[config.mk]
export PLATFORM = ihp-sg13g2
export DESIGN_NAME = oka_mul_seq_flat
export DESIGN_NICKNAME = d
export VERILOG_FILES = /design/src/rtl/oka_pkg.sv /design/src/rtl/oka_mul_seq_if.sv /design/src/rtl/oka_clmul_half.sv /design/src/rtl/oka_mul_seq.sv /design/src/flat_wrapper.sv
export SDC_FILE = /design/constraint.sdc
export NUM_CORES = 1
export LEC_CHECK = 0
export BUFFER_PORTS_ARGS = -buffer_cell sg13g2_buf_2
export CORE_MARGIN = 22
export CORE_UTILIZATION = 60
export CTS_CLUSTER_DIAMETER = 120
export CTS_CLUSTER_SIZE = 8
export DETAILED_ROUTE_END_ITERATION = 12
export PLACE_DENSITY = 0.83
export SETUP_SLACK_MARGIN = 0.5
export SYNTH_ARGS = -nofsm -noshare
export SYNTH_HDL_FRONTEND = slang
export SYNTH_SLANG_ARGS = --single-unit
[constraint.sdc]
create_clock -name clk -period 2.3 [get_ports clk]
set_input_delay 0.46 -clock clk [delete_from_list [all_inputs] [get_ports clk]]
set_output_delay 0.46 -clock clk [all_outputs]
set_load 0.02 [all_outputs]
[src/rtl/oka_pkg.sv]
// Shared types and helpers for the sequential Karatsuba carry-less multiplier.
package oka_pkg;

  typedef enum logic [2:0] {
    StIdle,
    StMulL,
    StMulM,
    StMulH,
    StRed,
    StDone
  } oka_state_t;

  function automatic int unsigned prod_w(input int unsigned w);
    return 2 * w - 1;
  endfunction

  localparam int unsigned MaxW  = 64;
  localparam int unsigned MaxPw = prod_w(MaxW);

  // Folds bits [2w-2:w] of prod back into [w-1:0] using x^w = poly.
  function automatic logic [MaxPw-1:0] clmul_reduce(input logic [MaxPw-1:0] prod,
                                                   input logic [MaxW-1:0]  poly,
                                                   input int unsigned      w);
    logic [MaxPw-1:0] r;
    r = prod;
    for (int k = int'(MaxPw) - 1; k >= 0; k--) begin
      if (k >= int'(w) && k <= int'(2 * w) - 2 && r[k]) begin
        r[k] = 1'b0;
        r    = r ^ (MaxPw'(poly) << (k - int'(w)));
      end
    end
    return r;
  endfunction

endpackage

[src/rtl/oka_mul_seq_if.sv]
// Operand/result handshake bundle for oka_mul_seq.
interface oka_mul_seq_if #(
  parameter int unsigned WIDTH = 16
) ();
  logic                 in_valid;
  logic                 in_ready;
  logic [WIDTH-1:0]     a;
  logic [WIDTH-1:0]     b;
  logic                 out_valid;
  logic                 out_ready;
  logic [2*WIDTH-2:0]   y;

  modport master (
    output in_valid, a, b, out_ready,
    input  in_ready, out_valid, y
  );

  modport slave (
    input  in_valid, a, b, out_ready,
    output in_ready, out_valid, y
  );
endinterface

[src/rtl/oka_clmul_half.sv]
// Combinational HW x HW carry-less multiplier (AND/XOR array).
module oka_clmul_half #(
  parameter int unsigned HW = 8
) (
  input  logic [HW-1:0]   a_i,
  input  logic [HW-1:0]   b_i,
  output logic [2*HW-2:0] p_o
);
  always_comb begin
    p_o = '0;
    for (int i = 0; i < int'(HW); i++) begin
      for (int j = 0; j < int'(HW); j++) begin
        p_o[i+j] = p_o[i+j] ^ (a_i[i] & b_i[j]);
      end
    end
  end
endmodule

[src/rtl/oka_mul_seq.sv]
// Sequential one-level Karatsuba GF(2)[x] multiplier sharing one half-width multiplier.
// Define OKA_MOD_REDUCE_EN to add the GF(2^W) reduction step (RED state).
module oka_mul_seq
  import oka_pkg::*;
#(
  parameter int unsigned     WIDTH = 16,
  parameter logic [MaxW-1:0] POLY  = MaxW'(16'h002B)
) (
  input logic          clk,
  input logic          rst,
  oka_mul_seq_if.slave mul_io
);
  localparam int unsigned H  = WIDTH / 2;
  localparam int unsigned SW = WIDTH - 1;
  localparam int unsigned PW = prod_w(WIDTH);

  if (WIDTH < 8 || WIDTH > MaxW || (WIDTH & (WIDTH - 1)) != 0 || (POLY >> WIDTH) != '0)
  begin : g_bad_cfg
    $error("oka_mul_seq: WIDTH must be a power of two in [8,64] and POLY must fit in WIDTH");
  end

  oka_state_t       state_q;
  logic [WIDTH-1:0] a_q, b_q;
  logic [SW-1:0]    z0_q, z1_q;
  logic [PW-1:0]    y_q;
  logic             in_ready_q, out_valid_q;

  logic [H-1:0]  mul_a, mul_b;
  logic [SW-1:0] half_p, mid;
  logic [PW-1:0] y_mul;

  always_comb begin
    mul_a = a_q[WIDTH-1:H];
    mul_b = b_q[WIDTH-1:H];
    case (state_q)
      StMulL: begin
        mul_a = a_q[H-1:0];
        mul_b = b_q[H-1:0];
      end
      StMulM: begin
        mul_a = a_q[H-1:0] ^ a_q[WIDTH-1:H];
        mul_b = b_q[H-1:0] ^ b_q[WIDTH-1:H];
      end
      default: ;
    endcase
  end

  oka_clmul_half #(
    .HW (H)
  ) u_half (
    .a_i (mul_a),
    .b_i (mul_b),
    .p_o (half_p)
  );

  // In MUL_H the shared multiplier output is z2.
  assign mid   = z0_q ^ z1_q ^ half_p;
  assign y_mul = PW'(z0_q) ^ (PW'(mid) << H) ^ (PW'(half_p) << WIDTH);

  always_ff @(posedge clk) begin
    if (rst) begin
      state_q     <= StIdle;
      a_q         <= '0;
      b_q         <= '0;
      z0_q        <= '0;
      z1_q        <= '0;
      y_q         <= '0;
      in_ready_q  <= 1'b1;
      out_valid_q <= 1'b0;
    end else begin
      case (state_q)
        StIdle: begin
          if (mul_io.in_valid) begin
            a_q        <= mul_io.a;
            b_q        <= mul_io.b;
            in_ready_q <= 1'b0;
            state_q    <= StMulL;
          end
        end
        StMulL: begin
          z0_q    <= half_p;
          state_q <= StMulM;
        end
        StMulM: begin
          z1_q    <= half_p;
          state_q <= StMulH;
        end
        StMulH: begin
          y_q <= y_mul;
`ifdef OKA_MOD_REDUCE_EN
          state_q <= StRed;
`else
          state_q     <= StDone;
          out_valid_q <= 1'b1;
`endif
        end
`ifdef OKA_MOD_REDUCE_EN
        StRed: begin
          y_q         <= PW'(clmul_reduce(MaxPw'(y_q), POLY, WIDTH));
          state_q     <= StDone;
          out_valid_q <= 1'b1;
        end
`endif
        StDone: begin
          if (mul_io.out_ready) begin
            out_valid_q <= 1'b0;
            in_ready_q  <= 1'b1;
            state_q     <= StIdle;
          end
        end
        default: state_q <= StIdle;
      endcase
    end
  end

  assign mul_io.in_ready  = in_ready_q;
  assign mul_io.out_valid = out_valid_q;
  assign mul_io.y         = y_q;

endmodule

[src/flat_wrapper.sv]
// flat-port wrapper written by rule: the top's interface ports become plain ports
module oka_mul_seq_flat import oka_pkg::*;
#(
  parameter int unsigned     WIDTH = 16,
  parameter logic [MaxW-1:0] POLY  = MaxW'(16'h002B)
)
  (clk, rst, mul_io_in_valid, mul_io_a, mul_io_b, mul_io_out_ready, mul_io_in_ready, mul_io_out_valid, mul_io_y);
  oka_mul_seq_if #(.WIDTH(WIDTH)) mul_io_i ();
  input logic clk;
  input logic rst;
  input wire logic [$bits(mul_io_i.in_valid)-1:0] mul_io_in_valid;
  input wire logic [$bits(mul_io_i.a)-1:0] mul_io_a;
  input wire logic [$bits(mul_io_i.b)-1:0] mul_io_b;
  input wire logic [$bits(mul_io_i.out_ready)-1:0] mul_io_out_ready;
  output wire logic [$bits(mul_io_i.in_ready)-1:0] mul_io_in_ready;
  output wire logic [$bits(mul_io_i.out_valid)-1:0] mul_io_out_valid;
  output wire logic [$bits(mul_io_i.y)-1:0] mul_io_y;
  assign mul_io_i.in_valid = mul_io_in_valid;
  assign mul_io_i.a = mul_io_a;
  assign mul_io_i.b = mul_io_b;
  assign mul_io_i.out_ready = mul_io_out_ready;
  assign mul_io_in_ready = mul_io_i.in_ready;
  assign mul_io_out_valid = mul_io_i.out_valid;
  assign mul_io_y = mul_io_i.y;
  oka_mul_seq #(.WIDTH(WIDTH), .POLY(POLY)) u_core (.clk(clk), .rst(rst), .mul_io(mul_io_i));
endmodule
==> results.sh, run 1 <==
export IMPL_antenna_found_initial=0
export IMPL_post_route_period_util_pct=81.43
export IMPL_yosysMostFrequentCell="nand2_1"
export IMPL_grt_usage_pct=9.803
export IMPL_fanout_violations=1
export IMPL_syn_to_final_growth_pct=24.85
export IMPL_io_pins=69
export IMPL_numCtsBuffers=17
export IMPL_rows=35
export IMPL_tightest_slew_ns=0.6236
export IMPL_synth_top_area_cell="dfrbpq_1"
export IMPL_via_per_inst=6.060
export IMPL_coreArea_um2=17840
export IMPL_multiInputGateArea_um2=5641
export IMPL_ys_flop_type="dfrbpq_1"
export IMPL_ant_nets=0
export IMPL_routed_via_count=6084
export IMPL_r2r_setup_slack_ns=0.43
export IMPL_synth_area_per_cell_um2=14.99
export IMPL_seq_area_um2=4805
export IMPL_nNetsFinal=1028
export IMPL_peakVddDrop_v=0.007634
export IMPL_fin_worst_skew_ns=0.005292
export IMPL_timing_slew_headroom_pct=75.13
export IMPL_timing_final_max_slew_violations=0
export IMPL_gp_congestion=0.5122
export IMPL_grt_ovfl_total=0
export IMPL_synthXorXnorAreaFrac_pct=12.44
export IMPL_drive_gt1_share_pct=17.83
export IMPL_synthTopCellsByArea="dfrbpq_1 44%, xnor2_1 9.3%, nand2_1 7.9%"
export IMPL_ys_ff_latch=98
export IMPL_finalWirelength_um=24710
export IMPL_antenna_cells=0
export IMPL_clock_root_buffer="buf_4"
export IMPL_drt_iter0_markers=424
export IMPL_fin_cells=1004
export IMPL_grt_pass1_wl_um=36350
export IMPL_dp_cells=899
export IMPL_violations="max-fanout violations"
export IMPL_grt_pass1_vias=5668
export IMPL_clk_pin_slew_ns=0.04
export IMPL_netlist_area_leader_share_pct=43.76
export IMPL_switchingPower_w=0.0009804
export IMPL_htree_levels=4
export IMPL_switching_share_pct=22.67
export IMPL_synth_comb_area_leader="simple AND/OR/NAND/NOR gates"
export IMPL_synthTopCellsByCount="120 x nand2_1, 98 x dfrbpq_1, 70 x xnor2_1, 69 x a21oi_1, 63 x nor2_1"
export IMPL_pwr_share_comb_pct=18.8
export IMPL_hpwl_um=17310
export IMPL_cts_tree="built"
export IMPL_setup_tns_ns=0
export IMPL_start_util_pct=61.49
export IMPL_max_freq_mhz=533.9
export IMPL_holdCritPathClass="in -> reg"
export IMPL_drc=0
export IMPL_die_x_um=179.2
export IMPL_synth_distinct_cells=25
export IMPL_critPathRequiredTime_ns=2.51
export IMPL_synth_compound_area_share_pct=14.95
export IMPL_endpoint_kind="register"
export IMPL_ys_warn_count=1
export IMPL_die_area_um2=32130
export IMPL_setup_viol_count_final=0
export IMPL_fillers=740
export IMPL_yosys_area_share_simple_pct=22.69
export IMPL_nWellTaps=0
export IMPL_clk_path_buf_depth=2
export IMPL_synthCells=732
export IMPL_status="finished, violations left"
export IMPL_crit_fanout=8
export IMPL_pwr_share_seq_pct=58.0
export IMPL_powerDensity_nw_per_um2=315.6
export IMPL_dieHeight_um=179.2
export IMPL_wl_per_cell_um=24.62
export IMPL_setup_worst_path_start_class="register"
export IMPL_clock_sinks=98
export IMPL_ys_seq_area_share_pct=43.76
export IMPL_grt_start_max_net_pins=17
export IMPL_arrival_ns=2.09
export IMPL_port_buffers=68
export IMPL_leakage_nw=348.7
export IMPL_max_cap_viol_count=0
export IMPL_crit_type="reg -> reg"
export IMPL_layout_min_cycle_time_ns=1.873
export IMPL_synth_area_mux_share_pct=0
export IMPL_hold_viol=0
export IMPL_netlist_area_um2=10970
export IMPL_pwr_share_clk_pct=23.2
export IMPL_rsz0062_at_grt="true"
export IMPL_clk_latency_ns=0.34
export IMPL_p_int_w=0.003344
export IMPL_drt_first_pass_iters=5
## state kept, by name (all words and copies together), names as in the netlist
signal,count
u_core.state_q,3
u_core.mul_io.in_ready,1
u_core.z0_q,15
u_core.mul_io.out_valid,1
u_core.b_q,16
u_core.mul_io.y,31
u_core.a_q,16
u_core.z1_q,15
## what timing repair did
action,4_1_cts,5_1_grt
pin swaps,27,50
hold endpoints to repair,0,0
resized for setup,21,61
hold buffers,0,0
setup endpoints to repair,45,48
setup buffers,46,28
## path summary, 6_finish.rpt
path	start	end	cells after the start
max	u_core.state_q[0]$_SDFFE_PP0P_	u_core.mul_io.y[15]$_SDFFE_PP0P_	12
max reg2reg	u_core.state_q[0]$_SDFFE_PP0P_	u_core.mul_io.y[15]$_SDFFE_PP0P_	12
min	mul_io_b[4]	u_core.b_q[4]$_SDFFE_PP0P_	3
min reg2reg	u_core.mul_io.y[4]$_SDFFE_PP0P_	u_core.mul_io.y[4]$_SDFFE_PP0P_	2
## placed cells by master, fill, tap and decap left out, drive strengths merged, types with 2 or more instances in the layout
| master | synthesis | layout |
|---|---|---|
| buf | 73 | 234 |
| nor2 | 63 | 63 |
| inv | 4 | 18 |
| nor2b | 33 | 33 |
| a21oi | 69 | 69 |
| nand2 | 120 | 120 |
| dfrbpq | 98 | 98 |
| nor3 | 22 | 22 |
| a221oi | 17 | 17 |
| and2 | 37 | 37 |
| tiehi | 1 | 98 |
| a22oi | 55 | 55 |
| nand3b | 18 | 18 |
| o21ai | 16 | 16 |
| a21o | 2 | 2 |
| xor2 | 24 | 24 |
| nand3 | 2 | 2 |
| or2 | 2 | 2 |
| nand2b | 4 | 4 |
| xnor2 | 70 | 70 |
## routing by layer
metal   GRT usage, %  wire [µm]  vias to the layer above
Metal1             -          -                     2966
Metal2         26.44      12470                     2714
Metal3         13.76       9642                      386
Metal4        0.6322       2453                       18
Metal5             0        149                        -
## cell type report
| cell class | instances | area share, % |
|---|---|---|
| Timing Repair Buffer | 217 | 14.99 |
| Tie cell | 98 | 5.191 |
| Sequential cell | 98 | 35.07 |
| Multi-Input combinational cell | 556 | 41.17 |
| Clock inverter | 14 | 0.5562 |
| Inverter | 4 | 0.1589 |
| Clock buffer | 17 | 2.861 |
## power by group through the flow
stage	combinational (W)	sequential [W]	clock, W
2_1_floorplan	0.000478	0.00253	0
3_5_place_dp	0.000628	0.00254	0
6_report	0.000812	0.00251	0.00100
3_3_place_gp	0.000607	0.00253	0
5_1_grt	0.000876	0.00252	0.00107
4_1_cts	0.000693	0.00251	0.00101
## per-stage QoR
| stage | total power, W | cell area [µm²] | utilization [%] | hold WS [ns] | setup WS (ns) |
|---|---|---|---|---|---|
| after floorplan | 0.003003 | 11680 | - | 0.2876 | 0.6213 |
| after global placement | 0.003136 | 12200 | 68.38 | 0.2860 | 0.3032 |
| after detailed placement | 0.003163 | 12200 | 68.38 | 0.2924 | 0.1935 |
| after CTS | 0.004213 | 13160 | 73.75 | 0.2697 | 0.5088 |
| after global routing | 0.004468 | 13700 | 76.78 | 0.2582 | 0.2919 |
| final | 0.004325 | 13700 | 76.78 | 0.2854 | 0.4272 |
## cells by family (layout without fill, tap and decap cells)
group	Yosys count	count (layout)
compound gates	159	159
xor+xnor	94	94
buf+inv	77	252
flops	98	98
other cells	1	98
simple gates	303	303
## critical path: stages, from the launching register on
cell and delay, ns:
dfrbpq_2 0.22, xor2_1 0.16, buf_2 0.14, buf_1 0.14
nand3b_1 0.11, buf_4 0.12, a22oi_1 0.13, xnor2_1 0.15
xnor2_1 0.16, xnor2_1 0.12, buf_2 0.11, xnor2_1 0.10
a21oi_1 0.08
Note: power is estimated with default switching activity, not from simulation.
==> run 2: changes to the inputs <==
ABC_AREA = 1   (was default)
CORE_UTILIZATION = 59   (was 60)
PLACE_DENSITY = 0.82   (was 0.83)
clock period = 1.87 ns   (was 2.3 ns; I/O delays follow)
==> results.sh, run 2 <==
export IMPL_status="finished, violations left"
export IMPL_violations="max-fanout violations, negative setup slack"
export IMPL_pwr_share_seq_pct=51.7
export IMPL_seq_area_um2=4806
export IMPL_final_core_util_pct=78.75
export IMPL_port_buffers=68
export IMPL_fanout_violations=1
export IMPL_drive_gt1_share_pct=23.47
export IMPL_ant_nets=0
export IMPL_synthCells=743
export IMPL_drt_first_pass_iters=5
export IMPL_final_common_cell="buf_1"
export IMPL_synthTopCellsByCount="150 x nand2_1, 98 x dfrbpq_1, 94 x o21ai_1, 88 x a21oi_1"
export IMPL_antenna_cells=0
export IMPL_final_cell_mix="113 x buf_1, 98 x buf_2, 98 x tiehi"
export IMPL_wl_metal2_um=13240
export IMPL_pwr_share_clk_pct=19.6
export IMPL_powerDensity_nw_per_um2=450.6
export IMPL_routed_via_count=6297
export IMPL_fillers=704
export IMPL_wl_metal3_um=9367
export IMPL_tightest_slew_ns=0.2274
export IMPL_fin_worst_skew_ns=0.01225
export IMPL_setup_worst_path_start_class="register"
export IMPL_rows=35
export IMPL_hpwl_um=16630
export IMPL_multiInputGateArea_um2=5405
export IMPL_largest_reg_flops=31
export IMPL_synth_distinct_cells=23
export IMPL_die_x_um=178.1
export IMPL_drc=0
export IMPL_netlist_area_leader_share_pct=45.26
export IMPL_endpoint_kind="register"
export IMPL_die_area_um2=31710
export IMPL_clock_sinks=98
export IMPL_wl_metal4_um=3098
export IMPL_clk_path_buf_depth=2
export IMPL_antenna_found_initial=0
export IMPL_peakVddDrop_v=0.01194
export IMPL_holdWs_ns=0.1758
export IMPL_place_ws_ns=-0.009829
export IMPL_layout_min_cycle_time_ns=1.883
export IMPL_coreArea_um2=17720
export IMPL_nNetsFinal=1085
export IMPL_gp_congestion=0.5100
export IMPL_switchingPower_w=0.001741
export IMPL_start_util_pct=59.87
export IMPL_grt_pass1_wl_um=35700
export IMPL_timing_final_max_slew_violations=0
export IMPL_ys_seq_area_share_pct=45.26
export IMPL_syn_to_final_growth_pct=31.54
export IMPL_grt_usage_pct=9.800
export IMPL_max_cap_viol_count=0
export IMPL_drt_iter0_markers=510
export IMPL_crit_type="reg -> reg"
export IMPL_holdCritPathClass="in -> reg"
export IMPL_grt_ovfl_total=0
export IMPL_leakage_nw=339.4
export IMPL_ys_warn_count=1
export IMPL_via_per_inst=5.935
export IMPL_ys_ff_latch=98
export IMPL_nWellTaps=0
export IMPL_synth_top_area_cell="dfrbpq_1"
export IMPL_htree_levels=4
export IMPL_pwr_share_comb_pct=28.6
export IMPL_p_int_w=0.004546
export IMPL_io_pins=69
export IMPL_numCtsBuffers=17
export IMPL_setup_tns_ns=-0.01343
export IMPL_clk_pin_slew_ns=0.04
export IMPL_rsz0062_at_grt="true"
export IMPL_clock_root_buffer="buf_4"
export IMPL_ys_flop_type="dfrbpq_1"
export IMPL_fin_cells=1061
export IMPL_crit_fanout=7
export IMPL_post_route_period_util_pct=100.7
export IMPL_grt_start_max_net_pins=17
export IMPL_grt_pass1_vias=5632
export IMPL_clk_latency_ns=0.35
export IMPL_arrival_ns=2.11
export IMPL_yosysMostFrequentCell="nand2_1"
export IMPL_setup_viol_count_final=1
export IMPL_critPathRequiredTime_ns=2.10
export IMPL_synth_area_per_cell_um2=14.28
export IMPL_cts_tree="built"
export IMPL_max_freq_mhz=530.9
export IMPL_dp_cells=943
export IMPL_timing_slew_headroom_pct=90.93
export IMPL_wl_per_cell_um=24.23
export IMPL_dieHeight_um=178.1
export IMPL_netlist_area_um2=10610
export IMPL_switching_share_pct=27.69
export IMPL_hold_viol=0
export IMPL_synthTopCellsByArea="dfrbpq_1 45%, nand2_1 10%, xnor2_1 8.8%"
export IMPL_finalWirelength_um=25710
export IMPL_worst_slack_ns=-0.01343
run 2: changes by cell type after synthesis, moves of 31 or more:
| cell | before | now |
|---|---|---|
| nor2_1 | 63 | 28 |
| nand3_1 | 2 | 56 |
| a22oi_1 | 55 | 0 |
| o21ai_1 | 16 | 94 |
| and2_1 | 37 | 6 |
| inv_1 | 4 | 64 |
run 2: what timing repair did:
action	CTS	global route
pin swaps	39	38
hold buffers	0	0
setup buffers	52	35
cloned	0	0
setup endpoints to repair	81	88
resized for setup	67	71
run 2: kinds of logic (layout without fill, tap and decap cells):
group	count (synthesis)	count (layout)	share of synthesized area, %
XOR/XNOR	88	88	12.04
AO/OA/AOI/OAI	182	182	15.57
other	1	98	0.06842
buffers and inverters	107	328	6.911
AND/OR/NAND/NOR	267	267	20.15
flip-flops	98	98	45.26
run 2: worst max-delay path: stages (launching register included):
cell,delay [ns]
dfrbpq_2,0.21
nor2_2,0.12
buf_8,0.12
buf_8,0.07
nand3_1,0.08
nand2_1,0.09
nand2_2,0.07
nand2_2,0.09
buf_1,0.10
nand2_2,0.05
xor2_1,0.13
buf_1,0.12
buf_1,0.09
xnor2_1,0.09
nand2_1,0.09
nand2_2,0.06
nand2_1,0.05
nand2_1,0.05
nor2b_1,0.05
nor2b_1,0.05
run 2: area by class of cell:
| type | instances | area share (%) |
|---|---|---|
| inverter | 65 | 2.705 |
| timing repair buffer | 232 | 15.66 |
| sequential | 98 | 34.45 |
| clock inverter | 14 | 0.5462 |
| multi-input combinational | 537 | 38.74 |
| clock buffer | 17 | 2.809 |
| tie | 98 | 5.098 |
run 2: power by group through the flow:
stage | logic, W | clock network [W] | registers (W)
after floorplan | 0.000936 | 0 | 0.00326
after global routing | 0.00195 | 0.00132 | 0.00327
final | 0.00180 | 0.00123 | 0.00325
after detailed placement | 0.00128 | 0 | 0.00328
after global placement | 0.00123 | 0 | 0.00327
after CTS | 0.00151 | 0.00125 | 0.00325
run 2: worst paths after layout:
path	from	to	slack [ns]	depth (start not counted)
setup / recovery	u_core.state_q[2]$_SDFFE_PP0P_	u_core.mul_io.y[15]$_SDFFE_PP0P_	-0.01	19
hold / removal	rst	u_core.state_q[2]$_SDFFE_PP0P_	0.18	2
setup reg to reg	u_core.state_q[2]$_SDFFE_PP0P_	u_core.mul_io.y[15]$_SDFFE_PP0P_	-0.01	19
hold reg to reg	u_core.mul_io.out_valid$_SDFFE_PP0P_	u_core.mul_io.out_valid$_SDFFE_PP0P_	0.30	2
run 2: layer usage:
metal | share of wire, % | GRT usage [%]
Metal4 | 12 | 0.9723
Metal5 | 0.0078 | 0
Metal2 | 51 | 26.73
Metal3 | 36 | 13.28
run 2: per-stage QoR:
stage	power, W	cell area, µm²
floorplan	0.004201	11390
global placement	0.004495	12220
detailed placement	0.004556	12220
CTS	0.006000	13370
global route	0.006535	13950
finish	0.006287	13950
==> run 3: changes to the inputs <==
REMOVE_ABC_BUFFERS = 1   (was default)
==> results.sh, run 3 (synthesized netlist as in run 2, its figures left out) <==
export IMPL_status="finished, violations left"
export IMPL_violations="max-fanout violations"
export IMPL_largest_reg_flops=31
export IMPL_grt_pass1_wl_um=34700
export IMPL_seq_area_um2=4806
export IMPL_ant_nets=0
export IMPL_final_area_um2=13880
export IMPL_cts_tree="built"
export IMPL_grt_ovfl_total=0
export IMPL_hold_buffers=0
export IMPL_critPathRequiredTime_ns=2.08
export IMPL_die_x_um=178.1
export IMPL_clk_latency_ns=0.34
export IMPL_gp_congestion=0.5336
export IMPL_leakage_nw=341.4
export IMPL_tightest_slew_ns=0.2324
export IMPL_crit_fanout=8
export IMPL_setup_viol_count_final=0
export IMPL_clock_sinks=98
export IMPL_drt_first_pass_iters=5
export IMPL_multiInputGateArea_um2=5447
export IMPL_port_buffers=68
export IMPL_grt_pass1_vias=5680
export IMPL_nNetsFinal=1075
export IMPL_timing_final_max_slew_violations=0
export IMPL_via_per_inst=5.864
export IMPL_peakVddDrop_v=0.007428
export IMPL_nWellTaps=0
export IMPL_endpoint_kind="register"
export IMPL_fillers=686
export IMPL_holdCritPathClass="in -> reg"
export IMPL_die_area_um2=31710
export IMPL_rows=35
export IMPL_fanout_violations=1
export IMPL_grt_usage_pct=9.390
export IMPL_crit_type="reg -> reg"
export IMPL_rsz0062_at_grt="true"
export IMPL_layout_min_cycle_time_ns=1.843
export IMPL_final_common_cell="buf_2"
export IMPL_setup_worst_path_start_class="register"
export IMPL_clk_path_buf_depth=2
export IMPL_dieHeight_um=178.1
export IMPL_clock_root_buffer="buf_4"
export IMPL_antenna_cells=0
export IMPL_hpwl_um=16030
export IMPL_wl_per_cell_um=23.63
export IMPL_grt_start_max_net_pins=17
export IMPL_coreArea_um2=17720
export IMPL_fin_worst_skew_ns=0.01047
export IMPL_post_route_period_util_pct=98.58
export IMPL_finalWirelength_um=24830
export IMPL_routed_via_count=6163
export IMPL_timing_slew_headroom_pct=90.73
export IMPL_placed_cell_area_um2=12140
export IMPL_arrival_ns=2.06
export IMPL_final_cell_mix="101 x buf_2, 99 x buf_1, 98 x tiehi"
export IMPL_hold_viol=0
export IMPL_antenna_found_initial=0
export IMPL_max_freq_mhz=542.5
export IMPL_drc=0
export IMPL_numCtsBuffers=17
export IMPL_syn_to_final_growth_pct=30.88
export IMPL_io_pins=69
export IMPL_htree_levels=4
export IMPL_start_util_pct=59.87
export IMPL_clk_pin_slew_ns=0.04
export IMPL_powerDensity_nw_per_um2=447.3
export IMPL_drive_gt1_share_pct=24.64
export IMPL_holdWs_ns=0.1908
export IMPL_max_cap_viol_count=0
export IMPL_drt_iter0_markers=505
[run 3: changes by cell type in the layout (fill, tap and decap cells not counted), sizes merged]
cell and change:
buf -10
[run 3: path summary, 6_finish.rpt]
| path | start | depth (start not counted) | slack (ns) | endpoint |
|---|---|---|---|---|
| hold / removal | rst | 2 | 0.19 | u_core.state_q[2]$_SDFFE_PP0P_ |
| setup reg to reg | u_core.state_q[0]$_SDFFE_PP0P_ | 17 | 0.03 | u_core.mul_io.y[15]$_SDFFE_PP0P_ |
| hold reg to reg | u_core.mul_io.out_valid$_SDFFE_PP0P_ | 2 | 0.31 | u_core.mul_io.out_valid$_SDFFE_PP0P_ |
| setup / recovery | u_core.state_q[0]$_SDFFE_PP0P_ | 17 | 0.03 | u_core.mul_io.y[15]$_SDFFE_PP0P_ |
[run 3: power by group]
group,total (W),switching [W],internal (W)
clock,0.00121,0.000544,0.000668
combinational,0.00175,0.00103,0.000718
sequential,0.00325,0.000114,0.00314
total,0.00621,0.00169,0.00452
[run 3: critical path, cell delays in order, from the launching register on]
cell and delay, ns:
dfrbpq_2 0.20, nor2_2 0.12, buf_8 0.12, buf_8 0.08, nand3_1 0.09, nand2_1 0.06
nand2_1 0.07, nand2_2 0.10, nand2_1 0.16, xnor2_1 0.18, nand2_1 0.11, nand2_2 0.07
nand2_1 0.06, nand2_1 0.05, nand2_1 0.08, nand2_1 0.06, nor2b_1 0.05, nor2b_1 0.06
[run 3: area by class of cell]
cell class / count / area share [%]
multi-input combinational: 537 / 39.24
clock buffer: 17 / 2.823
clock inverter: 14 / 0.5489
inverter: 65 / 2.653
tie: 98 / 5.124
timing repair buffer: 222 / 14.99
sequential: 98 / 34.62
[run 3: repair_timing]
item / 4_1_cts / 5_1_grt
setup endpoints to repair: 50 / 85
pin swaps: 42 / 51
resized for setup: 49 / 106
setup buffers: 44 / 35
[run 3: per-layer routing]
layer   wire [µm]  share of wire (%)  GRT usage (%)  up-vias
Metal5         34               0.14              0        -
Metal4       2797                 11         0.6385        3
Metal3       9182                 37          12.83      399
Metal2      12820                 52          25.76     2770
Metal1          -                  -              -     2991
[run 3: stage by stage]
stage / worst slack, ns / utilization [%] / instances / total power [W] / setup TNS, ns
after detailed placement: -0.001154 / 68.51 / 941 / 0.004511 / -0.001154
after global placement: 0.1077 / 68.51 / 941 / 0.004437 / 0
after CTS: 0.1993 / 74.05 / 1016 / 0.005870 / 0
after floorplan: -1.130 / - / 798 / 0.004131 / -43.52
after global routing: -0.08682 / 78.35 / 1051 / 0.006451 / -0.2180
final: 0.02653 / 78.35 / 1051 / 0.006210 / 0
